[src/rtl/mux_scan_ctrl.sv]
// Scans a channel range on a downstream mux tree and captures one sample per channel.
// Latency: a sel change yields out_valid after MUX_LAT+1 edges; min channel period MUX_LAT+2.
// Backpressure: holds sample, channel and sel while out_valid && !out_ready; stop aborts at once.
//
// Ports:
//   clk, rst_n          clock; synchronous active-high reset (despite the suffix)
//   start, stop         begin a scan (IDLE only) / abort from any state
//   continuous          repeat the range until stop (sampled at start)
//   first_ch, last_ch   scan range, wraps through 2**SEL_W-1 when first_ch > last_ch
//   sel, mux_out        channel select to the mux tree and the data it returns
//   out_data, out_ch    captured sample and its channel, qualified by out_valid
//   out_valid/out_ready sample handshake
//   busy, done          not-IDLE flag / one-cycle end-of-single-pass pulse
module mux_scan_ctrl #(
  parameter int WIDTH   = 8,
  parameter int SEL_W   = 6,
  parameter int MUX_LAT = 0
) (
  input  logic             clk,
  input  logic             rst_n,
  input  logic             start,
  input  logic             stop,
  input  logic             continuous,
  input  logic [SEL_W-1:0] first_ch,
  input  logic [SEL_W-1:0] last_ch,
  output logic [SEL_W-1:0] sel,
  input  logic [WIDTH-1:0] mux_out,
  output logic [WIDTH-1:0] out_data,
  output logic [SEL_W-1:0] out_ch,
  output logic             out_valid,
  input  logic             out_ready,
  output logic             busy,
  output logic             done
);

  typedef enum logic [1:0] {
    IDLE   = 2'd0,
    SETTLE = 2'd1,
    HOLD   = 2'd2
  } state_t;

  // Settle counter is sized for the full 0..7 latency range.
  localparam logic [2:0] LAT = 3'(MUX_LAT);

  state_t           state_q, state_d;
  logic [SEL_W-1:0] sel_q, sel_d;
  logic [2:0]       cnt_q, cnt_d;
  logic [SEL_W-1:0] first_q, first_d;
  logic [SEL_W-1:0] last_q, last_d;
  logic             cont_q, cont_d;
  logic [WIDTH-1:0] data_q, data_d;
  logic [SEL_W-1:0] ch_q, ch_d;
  logic             vld_q, vld_d;
  logic             done_q, done_d;

  always_ff @(posedge clk) begin
    if (rst_n) begin
      state_q <= IDLE;
      sel_q   <= '0;
      cnt_q   <= '0;
      first_q <= '0;
      last_q  <= '0;
      cont_q  <= 1'b0;
      data_q  <= '0;
      ch_q    <= '0;
      vld_q   <= 1'b0;
      done_q  <= 1'b0;
    end else begin
      state_q <= state_d;
      sel_q   <= sel_d;
      cnt_q   <= cnt_d;
      first_q <= first_d;
      last_q  <= last_d;
      cont_q  <= cont_d;
      data_q  <= data_d;
      ch_q    <= ch_d;
      vld_q   <= vld_d;
      done_q  <= done_d;
    end
  end

  always_comb begin
    state_d = state_q;
    sel_d   = sel_q;
    cnt_d   = cnt_q;
    first_d = first_q;
    last_d  = last_q;
    cont_d  = cont_q;
    data_d  = data_q;
    ch_d    = ch_q;
    vld_d   = vld_q;
    done_d  = 1'b0;

    if (stop) begin
      // Abort beats start and a same-cycle handshake; sel is left where it was
      // and any unaccepted sample is dropped.
      state_d = IDLE;
      vld_d   = 1'b0;
    end else begin
      case (state_q)
        IDLE: begin
          if (start) begin
            first_d = first_ch;
            last_d  = last_ch;
            cont_d  = continuous;
            sel_d   = first_ch;
            cnt_d   = LAT;
            state_d = SETTLE;
          end
        end
        SETTLE: begin
          if (cnt_q == 3'd0) begin
            data_d  = mux_out;
            ch_d    = sel_q;
            vld_d   = 1'b1;
            state_d = HOLD;
          end else begin
            cnt_d = cnt_q - 3'd1;
          end
        end
        HOLD: begin
          if (vld_q && out_ready) begin
            vld_d = 1'b0;
            if (sel_q != last_q) begin
              // Natural modulo wrap of sel handles first_ch > last_ch ranges.
              sel_d   = sel_q + 1'b1;
              cnt_d   = LAT;
              state_d = SETTLE;
            end else if (cont_q) begin
              sel_d   = first_q;
              cnt_d   = LAT;
              state_d = SETTLE;
            end else begin
              done_d  = 1'b1;
              state_d = IDLE;
            end
          end
        end
        default: begin
          state_d = IDLE;
        end
      endcase
    end
  end

  assign sel       = sel_q;
  assign out_data  = data_q;
  assign out_ch    = ch_q;
  assign out_valid = vld_q;
  assign busy      = (state_q != IDLE);
  assign done      = done_q;

endmodule

[config.mk]
export PLATFORM = asap7
export DESIGN_NAME = mux_scan_ctrl
export DESIGN_NICKNAME = d
export VERILOG_FILES = /design/src/rtl/mux_scan_ctrl.sv
export SDC_FILE = /design/constraint.sdc
export NUM_CORES = 1
export LEC_CHECK = 0
export BUFFER_PORTS_ARGS = -buffer_cell BUFx2_ASAP7_75t_R
export CAP_MARGIN = 15
export CORE_ASPECT_RATIO = 1.2
export CORE_MARGIN = 1
export CORE_UTILIZATION = 55
export CORNER = TC
export CTS_CLUSTER_DIAMETER = 20
export DETAILED_ROUTE_END_ITERATION = 8
export GPL_TIMING_DRIVEN = 0
export PLACE_DENSITY = 0.82
export SETUP_SLACK_MARGIN = 15.0
export SLEW_MARGIN = 5
export SYNTH_ARGS = -nofsm -noshare
export SYNTH_HDL_FRONTEND = slang
export SYNTH_SLANG_ARGS = --single-unit
[constraint.sdc]
# times in ps, capacitances in fF
create_clock -name clk -period 380 [get_ports clk]
set_clock_uncertainty 5 [all_clocks]
set_input_delay 19 -clock clk [delete_from_list [all_inputs] [get_ports clk]]
set_output_delay 19 -clock clk [all_outputs]
set_load 2 [all_outputs]
======== Word-level counts from Yosys, hierarchy flattened ========
Cells that the tools add are included.
storage, ports and cells
  memory bits (writable) .................. 0
  latch bits .............................. 0
  memories kept ........................... 0
  register bits after elaboration ......... 40
  input port bits ......................... 26
  memory bits (read-only) ................. 0
  output and inout bits ................... 23
  word-level logic and storage cells ...... 59
cells by class
  bitwise logic cells ..................... 3
  shifts and indexed selects .............. 0
  $lt $le $gt $ge ......................... 0
  add/sub/neg operators ................... 2
  div/mod/pow operators ................... 0
  mux-type cells .......................... 21
  reduce and logical (&&, ||, !) cells .... 15
  equal/unequal tests ..................... 8
  multiply operators ...................... 0
operator list
  kind                                               count
  two-way mux 6 bit                                  4
  two-way mux 3 bit                                  5
  one-hot mux 6 bit (2 select lines)                 1
  AND reduction 3 bit                                4
  one-hot mux 3 bit (3 select lines)                 1
  inequality test 2 bit (second input constant)      4
  adder 6 x 1 -> 6 bit (second input constant)       1
  two-way mux 2 bit                                  3
  inequality test 6 bit                              1
  one-hot mux 2 bit (3 select lines)                 1
  AND reduction 6 bit                                1
  nonzero test 2 bit                                 3
  two-way mux 1 bit                                  5
  AND reduction 5 bit                                1
  OR reduction 5 bit                                 1
  zero test 3 bit                                    1
  inequality test 3 bit (second input constant)      1
  NOT 1 bit                                          3
  nonzero test 3 bit                                 1
  subtractor 3 x 1 -> 3 bit (second input constant)  1
  == test 2 x 1 -> 1 bit (second input constant)     1
  == test 2 bit (second input constant)              1
  zero test 2 bit                                    1
  one-hot mux 1 bit (2 select lines)                 1
  other kinds (2)                                    2

======== Depth between registers and ports, before layout ========
Gate-level depths: netlist (run 1).
  word-level depth ........................ 4
  depth in mapped cells ................... 7

======== Least setup slack after synthesis (run 1) ========
Ideal clock, no wire load.
  kind .................................... register to register
  from .................................... register sel_q[1] (netlist: sel[1])
  to ...................................... register sel_q[4] (netlist: sel[4])
  setup time .............................. 20.5 ps
  cell stages (with the launch flop) ...... 7
  slack ................................... 94.9 ps
  data arrival time ....................... 259.7 ps
  period minus slack after synthesis ...... 285.1 ps
  cells stage by stage .................... DFFHQNx1 -> XOR2x2 -> AO221x2 -> OR4x1 -> BUFx6f -> NAND2x1 -> AO33x2
between the ends
  word-level cells in the longest chain between the ends .. 4
  elaborated cells on any way between the ends .. 7
ends and longest elaborated chain
  element                                                               line      RTL
  start: declaration                                                    46        logic [SEL_W-1:0] sel_q, sel_d;
  start signal: assignment                                              70        sel_q <= sel_d;
  adder 6 x 1 -> 6 bit / inequality test 6 bit (equally long branches)  126, 124
  two-way mux 6 bit                                                     124       if (sel_q != last_q) begin
  two-way mux 6 bit                                                     122       if (vld_q && out_ready) begin
  one-hot mux 6 bit (2 select lines)                                    100       case (state_q)
Several ways; a longest one is shown, not always the timed one. The select of a mux whose other input is x is not followed.
A chain may end at the register's enable or synchronous reset.

======== Final worst setup path (run 1) ========
  from .................................... register sel_q[1] (netlist: sel[1])
  to ...................................... register sel_q[3] (netlist: sel[3])
Same word-level chain as after synthesis.

==> results by group, run 1 <==
Power and ir drop
  • Pwr Density: 7086 mW/mm^2
  • Leak: 0.03208 uW
  • Worst vdd ir: 0.001580 V
  • Pwr Total: 258.8 uW

Yosys
  • Synth cell types: 31
  • Syn Nets: 252
  • Syn Area/Cell: 0.1306 um^2
  • Ys flop type: DFFHQNx1
  • Flops & latches, synth: 40
  • Async set-reset flop share out of synthesis: 0
  • Synth warn: 1
  • Mapped Cells: 226
  • Post-synth design cell area: 29.52 um^2
  • Sequential-to-total area share from yosys stat: 0.3951

CTS
  • Worst-Skew Late Latency: 54 ps
  • # H-tree levels: 2
  • CTS Buf Count: 5
  • Clock-pin slew on the worst setup and hold paths: 36 ps
  • CTS tree: done
  • CTS root buffer: BUFx2
  • PostCTS Resize Cnt: 0
  • CTS sink count: 40
  • Clk buf depth: 2

Floorplan
  • Row count: 29
  • Height of the die: 10.03 um
  • Die X: 8.688 um
  • Initial Util: 0.5677
  • Die ar.: 87.11 um^2
  • I/O pins: 49
  • Core box area: 52.01 um^2

Detailed routing
  • Routed wl M3: 285 um
  • Routed wire length: 588 um
  • DRT M2 WL: 236 um
  • Routed wire per std cell: 1.656 um
  • Post-route ant nets: 0
  • Drt drc: 0
  • Initial DRC count: 65
  • First-pass DRT Iterations: 3
  • Vias per cell: 6.358
  • WL M4: 43 um
  • Vias post-DR: 2257

Global routing
  • Vias in the first global route: 2227
  • Largest net degree at the start of global routing: 12
  • Total track usage: 0.08660
  • Total gr overflow: 0
  • First-pass GRT wire length: 982 um

Critical path
  • Crit path kind: reg2reg
  • WP data required: 415 ps
  • CP Buf/Inv Count: 1
  • CP Capture Type: register
  • Crit path max-delay family: flip-flops
  • Worst Path Arrival: 345 ps
  • Cell Chain, Critical Path: XOR2x2 > AO221x2 > OR4x1 > BUFx6f > NAND2x1 > AO33x2
  • Crit-path max FO: 9
  • Crit path launch type: register
  • Slowest-stage cell, CP: DFFHQNx1
  • Worst path max stage delay: 82 ps

STA
  • Relative slew slack: 0.7239
  • Final Cycle Share: 0.8158
  • Final Hold Violating Endpoints: 0
  • Worst-Margin Slew: 88.36 ps
  • Fin Setup TNS: 0 ps
  • F_max: 3.226 GHz
  • Setup-failing EPs final: 0
  • Final Max Tran Viols: 0
  • RSZ-0062 raised after global routing: false
  • Minimum clock period: 310.0 ps

Layout
  • Non-Filler Instances: 355
  • Area growth syn-to-layout: 23.71%
  • # diodes: 0
  • Ratio of cells with drive above 1 in the final layout: 0.4781
  • Design area: 36.52 um^2
  • Nets@finish: 323

Placed design
  • Cells after DPL: 330
  • RD Place Congestion: 0.5315
  • Hpwl dp: 439.7 um
  • Placed cell areas: 34.57 um^2
  • Port Buffers: 46

Hold path
  • Hold WC Path Type: in2reg

Flow run
  • Max Cap Violations: 0

Status
  • Status: completed
what timing repair did:
item,in CTS,in global routing
hold buffers,17,1
setup buffers,0,0
hold endpoints to repair,21,1
kinds of logic (layout without fill, tap and decap cells):
family                 count (synthesis)  in the layout  synth area share
AO/OA/AOI/OAI                         57             57            0.2385
buffers and inverters                 49            120           0.09086
flip-flops                            40             40            0.3951
AND/OR/NAND/NOR                       72             72            0.2321
XOR/XNOR                               8              8           0.04346
sequential cells by signal (all words and copies together), names as in the netlist:
name / cells
first_q: 6
out_data: 8
out_ch: 6
cnt_q: 3
last_q: 6
out_valid: 1
cont_q: 1
done: 1
state_q: 2
sel: 6
area by class of cell:
cell class,instances,area [um^2]
Clock buffer,7,0.6415
Tap cell,58,1.691
Timing Repair Buffer,64,4.666
Fill cell,284,15.48
Inverter,34,1.516
Multi-Input combinational cell,137,15.18
Sequential cell,40,11.66
Buffer,15,1.166
layout by cell type, fill, tap and decap left out, types with 2 or more instances in the layout:
master	count
OR4x1	3
OR2x2	2
XOR2x2	2
NOR2x1	8
AND3x1	6
NAND2x1	19
BUFx2	84
OA211x2	29
OR3x1	22
AOI21x1	3
AO221x1	2
NOR3x1	2
NAND3x1	4
INVx2	2
XNOR2x2	6
AO33x2	4
AND2x2	2
AO21x1	6
DFFHQNx1	40
OA21x2	5
AND4x1	3
OA31x2	2
INVx1	32
routing by layer:
metal / vias up / global-route usage / share of wire
M4: 27 / 0.02245 / 0.073
M1: 930 / - / -
M6: 0 / 0 / 0
M5: 0 / 0.03277 / 0.037
M2: 1183 / 0.1938 / 0.40
M7: - / 0 / 0
M3: 117 / 0.1726 / 0.48
through the flow:
stage	util	setup WS [ps]	hold slack, ps
final	0.7023	69.99	3.163
after detailed placement	0.6647	74.46	46.40
after floorplan	-	94.85	29.22
after CTS	0.7009	71.76	2.174
after global placement	0.6647	76.08	45.77
after global routing	0.7023	63.03	0.1748
report_power, final:
group | internal [uW] | switching (uW)
clock network | 27.0 | 39.1
logic | 27.5 | 28.3
registers | 132 | 4.90
total | 187 | 72.3
final timing paths:
kind / from / end / slack [ps] / cells after the start
min reg2reg: cont_q$_SDFFE_PP0P_ / done$_SDFF_PP0_ / 60 / 1
max reg2reg: sel[1]$_SDFFE_PP0P_ / sel[3]$_SDFFE_PP0P_ / 70 / 6
min: out_ready / out_valid$_SDFFE_PP0P_ / 3 / 4
max: sel[1]$_SDFFE_PP0P_ / sel[3]$_SDFFE_PP0P_ / 70 / 6
tightest hold or removal path, stage by stage:
cell and delay, ps:
BUFx2 13, BUFx2 19, AO21x1 20, AOI21x1 9
synthesized netlist by cell type, drive strengths merged, types with 2 or more instances:
| cell | instances | area share |
|---|---|---|
| OA21 | 5 | 0.017 |
| AND3 | 6 | 0.018 |
| NOR2 | 8 | 0.024 |
| XNOR2 | 6 | 0.033 |
| BUF | 15 | 0.040 |
| OA31 | 2 | 0.015 |
| XOR2 | 2 | 0.011 |
| INV | 34 | 0.051 |
| OR4 | 3 | 0.010 |
| NOR3 | 2 | 0.011 |
| AO221 | 3 | 0.015 |
| AO21 | 6 | 0.018 |
| AND4 | 3 | 0.010 |
| AOI21 | 3 | 0.012 |
| OA211 | 29 | 0.11 |
| NAND3 | 4 | 0.022 |
| AND2 | 2 | 0.0059 |
| OR2 | 2 | 0.0059 |
| DFFHQN | 40 | 0.40 |
| OR3 | 22 | 0.065 |
| AO33 | 4 | 0.020 |
| NAND2 | 19 | 0.056 |
(Power assumes the default switching activity.)
==> inputs of run 2 (changes only) <==
==> constraint.sdc (replaced) <==
# times in ps, capacitances in fF
create_clock -name clk -period 300 [get_ports clk]
set_clock_uncertainty 5 [all_clocks]
set_input_delay 15 -clock clk [delete_from_list [all_inputs] [get_ports clk]]
set_output_delay 15 -clock clk [all_outputs]
set_load 2 [all_outputs]
==> results by group, run 2 (same netlist as run 1, synthesis figures left out) <==
CTS
  • CTS tree: done
  • CTS root buffer: BUFx2
  • Worst-Skew Late Latency: 54 ps
  • Clk buf depth: 2
  • # H-tree levels: 2
  • CTS sink count: 40
  • CTS Buf Count: 5
  • Clock-pin slew on the worst setup and hold paths: 36 ps

Placed design
  • Hpwl dp: 433.4 um
  • RD Place Congestion: 0.5112
  • Post-Place Setup Slack: 1.014 ps
  • Port Buffers: 46

Detailed routing
  • WL M4: 59 um
  • Routed wire length: 606 um
  • DRT M2 WL: 229 um
  • Initial DRC count: 92
  • Post-route ant nets: 0
  • Routed wire per std cell: 1.629 um
  • Vias per cell: 6.379
  • Routed wl M3: 290 um
  • Vias post-DR: 2373
  • Drt drc: 0
  • First-pass DRT Iterations: 4

Critical path
  • Cell Chain, Critical Path: XNOR2x2 > NAND2x1 > NOR3x1 > OR3x1 > AO33x2
  • Slowest-stage cell, CP: DFFHQNx1
  • Crit path launch type: register
  • WP data required: 351 ps
  • Crit path max-delay family: simple AND/OR/NAND/NOR gates
  • Crit path kind: reg2reg
  • Worst R2R Setup Slack: 15 ps
  • WP depth: 5
  • Worst path max stage delay: 79 ps
  • CP Capture Type: register
  • Setup crit start: sel[0]$_SDFFE_PP0P_
  • CP Buf/Inv Count: 0
  • Worst r2r src: sel[0]$_SDFFE_PP0P_
  • R2R depth: 5
  • Worst Path Arrival: 336 ps
  • Crit-path max FO: 9
  • Worst setup path end: sel[3]$_SDFFE_PP0P_
  • Worst R2R End: sel[3]$_SDFFE_PP0P_

Power and ir drop
  • Cell Int Power: 241.2 uW
  • Sw Ratio: 0.2799
  • Clock network fraction of design power: 0.251
  • Sw Pwr: 93.78 uW
  • Leak: 0.03409 uW
  • Pwr Density: 8780 mW/mm^2
  • Worst vdd ir: 0.002343 V
  • Sequential Power Share: 0.516
  • Comb pwr share: 0.233

Layout
  • # diodes: 0
  • Area growth syn-to-layout: 29.24%
  • Ratio of cells with drive above 1 in the final layout: 0.5255
  • Register area: 11.68 um^2
  • Area of the multi-input gates: 15.45 um^2
  • Max reg flops: 8
  • Commonest cells after routing, fill and taps aside: BUFx2 (94), DFFHQNx1 (39), INVx1 (32)
  • Nets@finish: 340
  • Fill cells: 244
  • Commonest non-fill, non-tap cell in the layout: BUFx2

STA
  • Worst-Margin Slew: 87.16 ps
  • F_max: 3.511 GHz
  • Final Cycle Share: 0.9494
  • Final Hold Violating Endpoints: 0
  • Final WS setup: 15.17 ps
  • RSZ-0062 raised after global routing: true
  • Setup-failing EPs final: 0
  • Relative slew slack: 0.7276
  • Minimum clock period: 284.8 ps
  • Final Max Tran Viols: 0
  • Fin Setup TNS: 0 ps

Global routing
  • Total gr overflow: 0
  • Vias in the first global route: 2246
  • Total track usage: 0.08734
  • Largest net degree at the start of global routing: 12
  • First-pass GRT wire length: 982 um

Floorplan
  • Height of the die: 10.03 um
  • Row count: 29
  • Initial Util: 0.5677
  • Die X: 8.688 um
  • Core box area: 52.01 um^2
  • Die ar.: 87.11 um^2
  • I/O pins: 49

Flow run
  • Max Cap Violations: 0

Hold path
  • Hold WC Path Type: in2reg

Status
  • Status: completed
==> run 2: worst min path at each step <==
| stage | start | end | depth (start not counted) |
|---|---|---|---|
| after floorplan | out_ready | state_q[1]$_SDFFE_PP0P_ | 2 |
| after global placement | rst_n | state_q[0]$_SDFFE_PP0P_ | 2 |
| after detailed placement | rst_n | state_q[0]$_SDFFE_PP0P_ | 2 |
| after CTS | first_ch[2] | first_q[2]$_SDFFE_PP0P_ | 3 |
| after global routing | first_ch[1] | first_q[1]$_SDFFE_PP0P_ | 3 |
| final | first_ch[3] | first_q[3]$_SDFFE_PP0P_ | 3 |
==> run 2: power by group through the flow <==
| stage | sequential (uW) | combinational (uW) | clock, uW |
|---|---|---|---|
| floorplan | 180 | 51.4 | 0 |
| CTS | 173 | 74.7 | 84.6 |
| detailed placement | 180 | 66.8 | 0 |
| finish | 173 | 78.1 | 83.9 |
| global placement | 180 | 66.4 | 0 |
| global route | 173 | 81.2 | 88.8 |
==> run 2: layout make-up <==
cell class,count,area share
clock buffers,7,0.01681
inverters,34,0.03974
well taps,58,0.04433
plain buffers,15,0.03133
flip-flops and latches,40,0.3061
repair buffers,81,0.1567
multi-input cells,137,0.4050
==> run 2: tightest hold or removal path, cell delays in order <==
cell	delay, ps
BUFx2	15
BUFx2	18
OA211x2	30
==> run 2: metrics by stage <==
stage	cells	instance area, um^2	total power [uW]	utilization	hold slack, ps
after global routing	372	38.16	343.3	0.7337	0.2215
final	372	38.16	335.0	0.7337	1.783
after global placement	330	34.63	246.7	0.6658	41.70
after CTS	366	37.53	332.3	0.7216	0.3869
after detailed placement	330	34.63	247.1	0.6658	42.20
after floorplan	226	29.58	230.9	-	25.22
==> run 2: repair_timing <==
item	in CTS	in global routing
setup endpoints to repair	17	17
hold buffers	26	4
gates cloned	0	0
setup buffers	3	2
pin swaps	1	0
gates resized for setup	4	3
hold endpoints to repair	22	4
==> run 2: layer usage <==
layer | GRT usage | vias up | part of all wire
M1 | - | 963 | -
M2 | 0.1891 | 1236 | 0.38
M3 | 0.1763 | 149 | 0.48
M4 | 0.02760 | 25 | 0.097
M5 | 0.03277 | 0 | 0.041
M6 | 0 | 0 | 0
M7 | 0 | - | 0
==> inputs of run 3 (changes only) <==
--- a/config.mk
+++ b/config.mk
@@ -12,6 +12,7 @@
 export CORE_UTILIZATION = 55
 export CORNER = TC
 export CTS_CLUSTER_DIAMETER = 20
+export CTS_CLUSTER_SIZE = 24
 export DETAILED_ROUTE_END_ITERATION = 8
 export GPL_TIMING_DRIVEN = 0
 export PLACE_DENSITY = 0.82
==> constraint.sdc (replaced) <==
# times in ps, capacitances in fF
create_clock -name clk -period 290 [get_ports clk]
set_clock_uncertainty 5 [all_clocks]
set_input_delay 14.5 -clock clk [delete_from_list [all_inputs] [get_ports clk]]
set_output_delay 14.5 -clock clk [all_outputs]
set_load 2 [all_outputs]
==> results by group, run 3 (same netlist as run 1, synthesis figures left out) <==
Status
  • Status: completed

Detailed routing
  • Routed wire length: 607 um
  • Vias per cell: 6.316
  • Routed wire per std cell: 1.610 um
  • Vias post-DR: 2381
  • Post-route ant nets: 0
  • Drt drc: 0
  • Initial DRC count: 61
  • First-pass DRT Iterations: 5

Critical path
  • Crit path kind: reg2reg
  • WP data required: 326 ps
  • Crit path launch type: register
  • CP Buf/Inv Count: 1
  • CP Capture Type: register
  • Crit-path max FO: 9
  • Slowest-stage cell, CP: DFFHQNx1
  • Cell Chain, Critical Path: XOR2x2 > AO221x2 > OR4x1 > BUFx6f > OA211x2 > AOI221x1
  • Worst path max stage delay: 64 ps
  • Worst Path Arrival: 313 ps
  • Crit path max-delay family: compound AO/OA/AOI/OAI gates

STA
  • Final Hold Violating Endpoints: 0
  • F_max: 3.605 GHz
  • Fin Setup TNS: 0 ps
  • RSZ-0062 raised after global routing: true
  • Setup-failing EPs final: 0
  • Minimum clock period: 277.4 ps
  • Final Max Tran Viols: 0
  • Final Cycle Share: 0.9566
  • Relative slew slack: 0.7734
  • Worst-Margin Slew: 72.51 ps

Placed design
  • Port Buffers: 46
  • Placed cell areas: 34.63 um^2
  • Cells after DPL: 330
  • RD Place Congestion: 0.5209
  • Hpwl dp: 428.3 um

Floorplan
  • I/O pins: 49
  • Height of the die: 10.03 um
  • Initial Util: 0.5677
  • Die ar.: 87.11 um^2
  • Core box area: 52.01 um^2
  • Die X: 8.688 um
  • Row count: 29

CTS
  • CTS root buffer: BUFx2
  • Clock-pin slew on the worst setup and hold paths: 37 ps
  • CTS tree: done
  • Clk buf depth: 2
  • CTS sink count: 40
  • # H-tree levels: 2
  • Worst-Skew Late Latency: 54 ps
  • CTS Buf Count: 5

Layout
  • Area of the multi-input gates: 15.78 um^2
  • Ratio of cells with drive above 1 in the final layout: 0.5486
  • Nets@finish: 344
  • Non-Filler Instances: 377
  • Commonest cells after routing, fill and taps aside: BUFx2 (95), DFFHQNx1 (39), INVx1 (30)
  • Design area: 38.87 um^2
  • Commonest non-fill, non-tap cell in the layout: BUFx2
  • Register area: 11.68 um^2
  • # diodes: 0
  • Max reg flops: 8
  • Area growth syn-to-layout: 31.66%
  • Fill cells: 259

Global routing
  • Total track usage: 0.08995
  • First-pass GRT wire length: 1012 um
  • Total gr overflow: 0
  • Largest net degree at the start of global routing: 12
  • Vias in the first global route: 2224

Power and ir drop
  • Leak: 0.03487 uW
  • Pwr Density: 8938 mW/mm^2
  • Pwr Total: 347.4 uW
  • Worst vdd ir: 0.002257 V

Hold path
  • Hold WC Path Type: in2reg

Flow run
  • Max Cap Violations: 0
run 3: cell types whose count changed in the layout (fill, tap and decap cells not counted):
cell,change
INVx2,+2
BUFx3,+3
NOR3x1,-2
NAND2x1,-1
NOR3x2,+2
NAND2x2,+1
INVx1,-2
BUFx2,+1
BUFx4f,+2
BUFx10,-1
run 3: worst min-delay path: cells and delay by family:
family | cells | cell delay [ps]
compound gates | 1 | 22
buf+inv | 1 | 13
simple gates | 1 | 12
run 3: what timing repair did:
item	4_1_cts	5_1_grt
cloned	0	0
setup endpoints to repair	26	23
resized for setup	7	7
setup buffers	6	2
pin swaps	1	1
hold buffers	25	6
hold endpoints to repair	22	6
run 3: stage by stage:
stage | util | worst slack, ps | hold WS, ps
floorplan | - | 5.819 | 24.72
global placement | 0.6658 | -8.415 | 41.19
detailed placement | 0.6658 | -9.080 | 41.57
CTS | 0.7295 | 15.41 | 0.1760
global route | 0.7474 | 8.968 | 0.1657
finish | 0.7474 | 12.58 | 2.699
run 3: power by group:
| group | switching, uW | internal [uW] |
|---|---|---|
| registers | 5.59 | 173 |
| clock network | 51.7 | 30.5 |
| logic | 42.6 | 43.9 |
run 3: metal layers:
layer,routed length (um),GRT usage,share of wire,vias to the layer above
M1,-,-,-,970
M2,226,0.1929,0.37,1245
M3,299,0.1843,0.49,140
M4,59,0.03134,0.097,26
M5,23,0.02880,0.038,0
M6,0,0,0,0
M7,0,0,0,-
run 3: final cells by class:
class	instances	area share
Multi-Input combinational cell	137	0.4059
Inverter	34	0.03976
Timing Repair Buffer	85	0.1624
Sequential cell	40	0.3005
Buffer	15	0.03188
Tap cell	58	0.04351
Clock buffer	8	0.01613
run 3: final timing paths:
check,start,slack [ps],depth (start not counted),to
min,mux_out[6],3,3,out_data[6]$_SDFFE_PP0P_
max,sel[4]$_SDFFE_PP0P_,13,6,sel[1]$_SDFFE_PP0P_
min reg2reg,cont_q$_SDFFE_PP0P_,58,1,done$_SDFF_PP0_
max reg2reg,sel[4]$_SDFFE_PP0P_,13,6,sel[1]$_SDFFE_PP0P_
